**src/rtl/punit_mdu_pkg.sv**
```systemverilog
`default_nettype none
// ============================================================================
// Module   : punit_mdu_pkg
// Brief    : Shared encodings for the processing unit: ALU opcodes, writeback
//            source selects, MDU operation codes and MDU sequencer states.
// Revision : 1.0  initial release
// ============================================================================
package punit_mdu_pkg;

    typedef enum logic [3:0] {
        ALU_ADD  = 4'd0,
        ALU_ADC  = 4'd1,
        ALU_SUB  = 4'd2,
        ALU_SBC  = 4'd3,
        ALU_AND  = 4'd4,
        ALU_OR   = 4'd5,
        ALU_XOR  = 4'd6,
        ALU_ANDN = 4'd7,
        ALU_SHL  = 4'd8,
        ALU_SHR  = 4'd9,
        ALU_ROL  = 4'd10,
        ALU_ROR  = 4'd11,
        ALU_PASS = 4'd12
    } alu_op_e;

    typedef enum logic [1:0] {
        MUX_ALU  = 2'd0,
        MUX_DATA = 2'd1,
        MUX_PORT = 2'd2,
        MUX_MDU  = 2'd3
    } regmux_e;

    typedef enum logic [1:0] {
        MOP_MULL = 2'd0,
        MOP_MULH = 2'd1,
        MOP_DIVQ = 2'd2,
        MOP_DIVR = 2'd3
    } mop_e;

    typedef enum logic [1:0] {
        MDU_IDLE = 2'd0,
        MDU_RUN  = 2'd1,
        MDU_DONE = 2'd2
    } mdu_state_e;

endpackage
`default_nettype wire

```
**src/rtl/punit_mdu_seq.sv**
```systemverilog
`default_nettype none
// ============================================================================
// Module   : punit_mdu_seq
// Brief    : Bit-serial multiply/divide unit. Shift-add multiply and restoring
//            divide, one bit per enabled cycle, sharing one hi/lo register pair.
// Revision : 1.0  initial release
// ============================================================================
module punit_mdu_seq
    import punit_mdu_pkg::*;
#(
    parameter int DATA_W = 8
) (
    input  logic              clk_i,
    input  logic              rst_i,
    input  logic              en_i,
    input  logic              start_i,
    input  logic [1:0]        mop_i,
    input  logic [DATA_W-1:0] a_i,
    input  logic [DATA_W-1:0] b_i,
    output logic              busy_o,
    output logic              done_o,
    output logic [DATA_W-1:0] res_o,
    output logic              c_o
);

    localparam int CNT_W = $clog2(DATA_W);

    mdu_state_e        state_q, state_d;
    logic [CNT_W-1:0]  cnt_q;
    logic [DATA_W-1:0] a_q, b_q, hi_q, lo_q, res_q;
    mop_e              mop_q;
    logic              dz_q, c_q;

    logic              accept, last, is_div;
    logic [DATA_W:0]   sum, trial, diff;
    logic [DATA_W-1:0] hi_d, lo_d, res_d;
    logic              c_d;

    assign accept = (state_q == MDU_IDLE) && en_i && start_i;
    assign is_div = (mop_q == MOP_DIVQ) || (mop_q == MOP_DIVR);
    // Divide by zero short-circuits after a single RUN cycle.
    assign last   = dz_q || (cnt_q == CNT_W'(DATA_W - 1));

    // One iteration of the serial datapath plus result/carry selection.
    always_comb begin
        sum   = {1'b0, hi_q} + {1'b0, (lo_q[0] ? a_q : '0)};
        trial = {hi_q, lo_q[DATA_W-1]};
        diff  = trial - {1'b0, b_q};
        hi_d  = '0;
        lo_d  = '0;
        if (is_div) begin
            // A clear borrow bit means the trial remainder covers the divisor.
            if (!diff[DATA_W]) begin
                hi_d = diff[DATA_W-1:0];
                lo_d = {lo_q[DATA_W-2:0], 1'b1};
            end else begin
                hi_d = trial[DATA_W-1:0];
                lo_d = {lo_q[DATA_W-2:0], 1'b0};
            end
        end else begin
            hi_d = sum[DATA_W:1];
            lo_d = {sum[0], lo_q[DATA_W-1:1]};
        end
        res_d = '0;
        if (dz_q) begin
            res_d = (mop_q == MOP_DIVQ) ? '1 : a_q;
        end else begin
            case (mop_q)
                MOP_MULL: res_d = lo_d;
                MOP_MULH: res_d = hi_d;
                MOP_DIVQ: res_d = lo_d;
                default:  res_d = hi_d;
            endcase
        end
        c_d = is_div ? dz_q : (hi_d != '0);
    end

    // Sequencer next-state logic.
    always_comb begin
        state_d = state_q;
        case (state_q)
            MDU_IDLE: if (accept) state_d = MDU_RUN;
            MDU_RUN:  if (en_i && last) state_d = MDU_DONE;
            MDU_DONE: if (en_i) state_d = MDU_IDLE;
            default:  state_d = MDU_IDLE;
        endcase
    end

    // Sequencer state register.
    always_ff @(posedge clk_i or posedge rst_i) begin
        if (rst_i) state_q <= MDU_IDLE;
        else       state_q <= state_d;
    end

    // Operand latch, serial iteration and result capture at completion.
    always_ff @(posedge clk_i or posedge rst_i) begin
        if (rst_i) begin
            cnt_q <= '0;
            a_q   <= '0;
            b_q   <= '0;
            hi_q  <= '0;
            lo_q  <= '0;
            res_q <= '0;
            mop_q <= MOP_MULL;
            dz_q  <= 1'b0;
            c_q   <= 1'b0;
        end else if (en_i) begin
            if (accept) begin
                a_q   <= a_i;
                b_q   <= b_i;
                mop_q <= mop_e'(mop_i);
                dz_q  <= mop_i[1] && (b_i == '0);
                cnt_q <= '0;
                hi_q  <= '0;
                lo_q  <= mop_i[1] ? a_i : b_i;
            end else if (state_q == MDU_RUN) begin
                hi_q  <= hi_d;
                lo_q  <= lo_d;
                cnt_q <= cnt_q + CNT_W'(1);
                if (last) begin
                    res_q <= res_d;
                    c_q   <= c_d;
                end
            end
        end
    end

    assign busy_o = (state_q == MDU_RUN);
    assign done_o = (state_q == MDU_DONE);
    assign res_o  = res_q;
    assign c_o    = c_q;

endmodule
`default_nettype wire

```
**src/rtl/punit_mdu.sv**
```systemverilog
`default_nettype none
// ============================================================================
// Module   : punit_mdu
// Brief    : Processing unit slice: register file, ALU with carry/zero flags
//            and interrupt shadow, plus a bit-serial multiply/divide unit.
// Revision : 1.0  initial release
// ============================================================================
module punit_mdu
    import punit_mdu_pkg::*;
#(
    parameter int DATA_W = 8,
    parameter int NREG   = 8
) (
    input  logic                        clk_i,
    input  logic                        rst_i,
    input  logic                        ClkEn_i,
    input  logic [$clog2(NREG)-1:0]     rs_i,
    input  logic [$clog2(NREG)-1:0]     rs2_i,
    input  logic [$clog2(NREG)-1:0]     rd_i,
    input  logic [DATA_W-1:0]           immed_i,
    input  logic [$clog2(DATA_W)-1:0]   count_i,
    input  logic                        op2_c_i,
    input  logic [3:0]                  ALUOp_c_i,
    input  logic [1:0]                  RegMux_c_i,
    input  logic [DATA_W-1:0]           data_dat_i,
    input  logic [DATA_W-1:0]           port_data_i,
    input  logic                        RegWrt_c_i,
    input  logic                        ALUFR_c_i,
    input  logic                        int_c_i,
    input  logic                        reti_c_i,
    input  logic                        start_i,
    input  logic [1:0]                  mop_i,
    output logic                        busy_o,
    output logic                        done_o,
    output logic [DATA_W-1:0]           res_o,
    output logic [DATA_W-1:0]           mdu_o,
    output logic                        ccC_o,
    output logic                        ccZ_o
);

    logic [DATA_W-1:0] regs_q [NREG];
    logic              c_q, z_q, cs_q, zs_q;

    logic [DATA_W-1:0] op1, op2, alu_res, wb_data, mdu_res;
    logic              alu_c, alu_z, mdu_c, mdu_done;

    assign op1 = regs_q[rs_i];
    assign op2 = op2_c_i ? immed_i : regs_q[rs2_i];

    // ALU: result and carry for the selected operation.
    always_comb begin
        alu_res = '0;
        alu_c   = 1'b0;
        case (alu_op_e'(ALUOp_c_i))
            ALU_ADD:  {alu_c, alu_res} = {1'b0, op1} + {1'b0, op2};
            ALU_ADC:  {alu_c, alu_res} = {1'b0, op1} + {1'b0, op2} + (DATA_W+1)'(c_q);
            ALU_SUB:  {alu_c, alu_res} = {1'b0, op1} - {1'b0, op2};
            ALU_SBC:  {alu_c, alu_res} = {1'b0, op1} - {1'b0, op2} - (DATA_W+1)'(c_q);
            ALU_AND:  alu_res = op1 & op2;
            ALU_OR:   alu_res = op1 | op2;
            ALU_XOR:  alu_res = op1 ^ op2;
            ALU_ANDN: alu_res = op1 & ~op2;
            // The extra bit beyond the word catches the last bit shifted out.
            ALU_SHL:  {alu_c, alu_res} = {1'b0, op1} << count_i;
            ALU_SHR:  {alu_res, alu_c} = {op1, 1'b0} >> count_i;
            ALU_ROL: begin
                alu_res = (op1 << count_i) | (op1 >> (DATA_W - int'(count_i)));
                alu_c   = (count_i != '0) && alu_res[0];
            end
            ALU_ROR: begin
                alu_res = (op1 >> count_i) | (op1 << (DATA_W - int'(count_i)));
                alu_c   = (count_i != '0) && alu_res[DATA_W-1];
            end
            default:  alu_res = op2;
        endcase
    end

    assign alu_z = (alu_res == '0);

    // Writeback source select.
    always_comb begin
        case (regmux_e'(RegMux_c_i))
            MUX_ALU:  wb_data = alu_res;
            MUX_DATA: wb_data = data_dat_i;
            MUX_PORT: wb_data = port_data_i;
            default:  wb_data = mdu_res;
        endcase
    end

    // Register file; entry 0 is never written so it always reads zero.
    always_ff @(posedge clk_i or posedge rst_i) begin
        if (rst_i) begin
            for (int i = 0; i < NREG; i++) regs_q[i] <= '0;
        end else if (ClkEn_i && RegWrt_c_i && (rd_i != '0)) begin
            regs_q[rd_i] <= wb_data;
        end
    end

    // Live flags and interrupt shadow; restore beats MDU beats ALU load.
    always_ff @(posedge clk_i or posedge rst_i) begin
        if (rst_i) begin
            c_q  <= 1'b0;
            z_q  <= 1'b0;
            cs_q <= 1'b0;
            zs_q <= 1'b0;
        end else if (ClkEn_i) begin
            if (int_c_i) begin
                cs_q <= c_q;
                zs_q <= z_q;
            end
            if (reti_c_i) begin
                c_q <= cs_q;
                z_q <= zs_q;
            end else if (mdu_done) begin
                c_q <= mdu_c;
                z_q <= (mdu_res == '0);
            end else if (ALUFR_c_i) begin
                c_q <= alu_c;
                z_q <= alu_z;
            end
        end
    end

    punit_mdu_seq #(
        .DATA_W (DATA_W)
    ) u_seq (
        .clk_i   (clk_i),
        .rst_i   (rst_i),
        .en_i    (ClkEn_i),
        .start_i (start_i),
        .mop_i   (mop_i),
        .a_i     (op1),
        .b_i     (op2),
        .busy_o  (busy_o),
        .done_o  (mdu_done),
        .res_o   (mdu_res),
        .c_o     (mdu_c)
    );

    assign done_o = mdu_done;
    assign res_o  = alu_res;
    assign mdu_o  = mdu_res;
    assign ccC_o  = c_q;
    assign ccZ_o  = z_q;

endmodule
`default_nettype wire

```
**config.mk**
```make
export PLATFORM = ihp-sg13g2
export DESIGN_NAME = punit_mdu
export DESIGN_NICKNAME = d
export VERILOG_FILES = /design/src/rtl/punit_mdu_pkg.sv /design/src/rtl/punit_mdu_seq.sv /design/src/rtl/punit_mdu.sv
export SDC_FILE = /design/constraint.sdc
export NUM_CORES = 1
export LEC_CHECK = 0
export BUFFER_PORTS_ARGS = -buffer_cell sg13g2_buf_2
export CAP_MARGIN = 20
export CORE_MARGIN = 20
export CORE_UTILIZATION = 58
export DETAILED_ROUTE_END_ITERATION = 16
export GPL_TIMING_DRIVEN = 0
export PLACE_DENSITY = 0.81
export SLEW_MARGIN = 20
export SYNTH_ARGS = -nofsm -noshare
export SYNTH_HDL_FRONTEND = slang
export SYNTH_SLANG_ARGS = --single-unit
```
**constraint.sdc**
```tcl
create_clock -name clk_i -period 4.8 [get_ports clk_i]
set_input_delay 1.2 -clock clk_i [delete_from_list [all_inputs] [get_ports clk_i]]
set_output_delay 1.2 -clock clk_i [all_outputs]
set_load 0.05 [all_outputs]
```
==> reports/results.txt <==
RSZ-0062 raised after global routing -> yes
Max Cap Viol -> 0
Num CTS Buffers -> 17
skew final -> 0.00463 ns
cells after synthesis -> 1224
CTS tree -> done
overall routing resource usage -> 0.141
CP endpoint kind -> primary output
HPWL after DPL -> 38.6 mm
clk root buf -> buf_8
Bufs on Longest Clock Path -> 2
Worst EP required -> 3.60 ns
Reg power frac -> 0.394
final setup vio count -> 8
Final GP Congestion -> 0.558
GR Overflow Total -> 0
H-tree levels -> 4
share of cells above drive strength 1 -> 0.136
PwrDens -> 235 nW/um2
clock sink count -> 109
Post-route DRC -> 0
clock latency at the later pin of the worst-skew pair -> 0.30 ns
DR vias -> 10900
CP max FO -> 8
Post-Syn Area -> 17700 um2
Final Instance Area -> 20600 um2
num tapcells -> 0
max-fanout violation count -> 1
DP Area -> 18800 um2
non-filler cells, final -> 1470
flop2flop setup slack -> 0.85 ns
Psw -> 1.72 mW
Tcrit/Tclk final -> 1.02
vias in the first global route -> 9986
YS warnings -> 1
Hold WS -> 0.293 ns
#FFs+latches synth -> 109
largest net degree at the start of global routing -> 17
cts hold-fix bufs -> 0
Clock transition at path regs -> 0.03 ns
measured slew at the worst slew-check pin -> 0.441 ns
antenna cells -> 0
die area -> 46000 um2
synthesis-to-finish area growth -> 16.5%
DRT Pass-1 Iters -> 5
Cell variety after synth -> 42
setup ws final -> -0.0872 ns
Final Hold Fails -> 0
critical path arrival -> 3.69 ns
Leak -> 712 nW
Detail Route Antenna Nets -> 0
clock group share of total power -> 0.158
Final Power -> 4.82 mW
CP startpoint kind -> primary input
post-synthesis average cell area -> 14.4 um2
syn nets -> 1277
HP Class -> flop to flop
total core area -> 29600 um2
placed cells -> 1368
row cnt -> 45
die height -> 214 um
Fin Setup TNS -> -0.580 ns
Tmin final -> 4.89 ns
Worst VDD drop -> 4.30 mV
status -> complete, but fails checks
routed len/inst -> 33.9 um
number of I/O port buffers -> 57
final net count -> 1522
dpl ws -> -0.799 ns
DRT iter0 DRCs -> 1107
Final Max Slew Viols -> 0
internal power -> 3.11 mW
global-route wire length before repair -> 72.8 mm
DIE WIDTH -> 214 um
FMAX -> 205 MHz
detail-routed via count per cell -> 7.43
Initial Util -> 0.596
commonest non-fill, non-tap cells in the layout -> buf_1, o21ai_1, nand2_1
initial antenna violation count -> 0
relative slew slack -> 0.824
fin util -> 0.694
kind of critical path -> primary input to primary output
failing checks -> max-fanout violations, negative setup slack
io pins -> 73
switching share of power -> 0.356
Seq/Total Area, Yosys -> 0.302
Comb power frac -> 0.447
Routed WL -> 49.8 mm
most common cell after layout, fill and taps aside -> buf_1
==> cells in the mapped netlist, drive strengths merged <==
library cell / n / area share
a21o: 17 / 0.012
xnor2: 40 / 0.033
nor2b: 11 / 0.0063
and4: 6 / 0.0049
nand2: 135 / 0.057
nor3: 29 / 0.017
a221oi: 48 / 0.039
or3: 11 / 0.0080
mux2: 108 / 0.11
xor2: 9 / 0.0074
a21oi: 80 / 0.043
and2: 19 / 0.0098
buf: 119 / 0.075
nor4: 16 / 0.012
mux4: 20 / 0.043
or4: 7 / 0.0058
or2: 15 / 0.0078
o21ai: 144 / 0.074
nand2b: 35 / 0.018
a22oi: 24 / 0.015
nand3b: 4 / 0.0029
nor2: 120 / 0.051
nand3: 41 / 0.021
nand4: 14 / 0.0086
dfrbpq: 109 / 0.30
and3: 2 / 0.0014
inv: 41 / 0.013
==> critical path, stage by stage <==
cell and delay [ns]:
buf_8 0.06, buf_2 0.12, or2_1 0.13, buf_2 0.11, a221oi_1 0.19, nor4_2 0.08
buf_2 0.12, buf_1 0.10, nor2_2 0.16, buf_1 0.14, or2_1 0.08, buf_2 0.09
xnor2_1 0.10, nand2_2 0.11, nor4_2 0.10, buf_2 0.13, a22oi_1 0.08, o21ai_1 0.13
buf_1 0.12, nand3_1 0.17, buf_8 0.15
==> power groups by stage <==
stage               clock network [mW]  logic, mW  registers (mW)
global placement                     0       1.88            1.90
CTS                              0.767       2.03            1.90
floorplan                            0       1.43            1.88
finish                           0.764       2.16            1.90
detailed placement                   0       1.97            1.91
global route                     0.803       2.31            1.93
==> flip-flops by register name, summed over array words and instances, names as in the netlist, 2 cells and up <==
| name | cells |
|---|---|
| u_seq.mop_q | 2 |
| u_seq.state_q | 2 |
| u_seq.hi_q | 8 |
| u_seq.res_o | 8 |
| u_seq.b_q | 8 |
| u_seq.cnt_q | 3 |
| regs_q | 56 |
| u_seq.lo_q | 8 |
| u_seq.a_q | 8 |
==> cell type report <==
type | count | area [um2]
Inverter | 41 | 230
Sequential cell | 109 | 5340
Multi-Input combinational cell | 955 | 10800
Buffer | 115 | 1320
Timing Repair Buffer | 230 | 2100
Fill cell | 1406 | 9070
Clock buffer | 17 | 749
Clock inverter | 3 | 16.3
==> layer usage <==
layer,track usage,vias to the layer above,share of wire,routed length (um)
Metal1,-,4947,-,-
Metal2,0.349,4968,0.45,22600
Metal3,0.198,941,0.39,19200
Metal4,0.0399,63,0.15,7700
Metal5,0,-,0.0056,280
==> worst paths after layout <==
path,startpoint,endpoint,depth (start not counted)
max,rs2_i[1],res_o[7],21
min,cs_q$_DFFE_PP0P_,cs_q$_DFFE_PP0P_,2
max reg2reg,regs_q[41]$_DFFE_PP0P_,regs_q[31]$_DFFE_PP0P_,35
min reg2reg,cs_q$_DFFE_PP0P_,cs_q$_DFFE_PP0P_,2
max in group asynchronous,rst_i,u_seq.mop_q[1]$_DFFE_PP0P_,7
min in group asynchronous,rst_i,regs_q[26]$_DFFE_PP0P_,4
==> cells by family after synthesis <==
logic type,share of synthesized area
flops,0.302
mux,0.155
xor+xnor,0.0403
compound gates,0.184
simple gates,0.230
buf+inv,0.0882
==> repair_timing <==
action                     in CTS  in global routing
setup buffers                  46                 41
resized for setup              25                 37
pin swaps                      20                 42
setup endpoints to repair       8                 12
cloned                          0                  0
No activity file was read; power rests on OpenSTA's default activity.
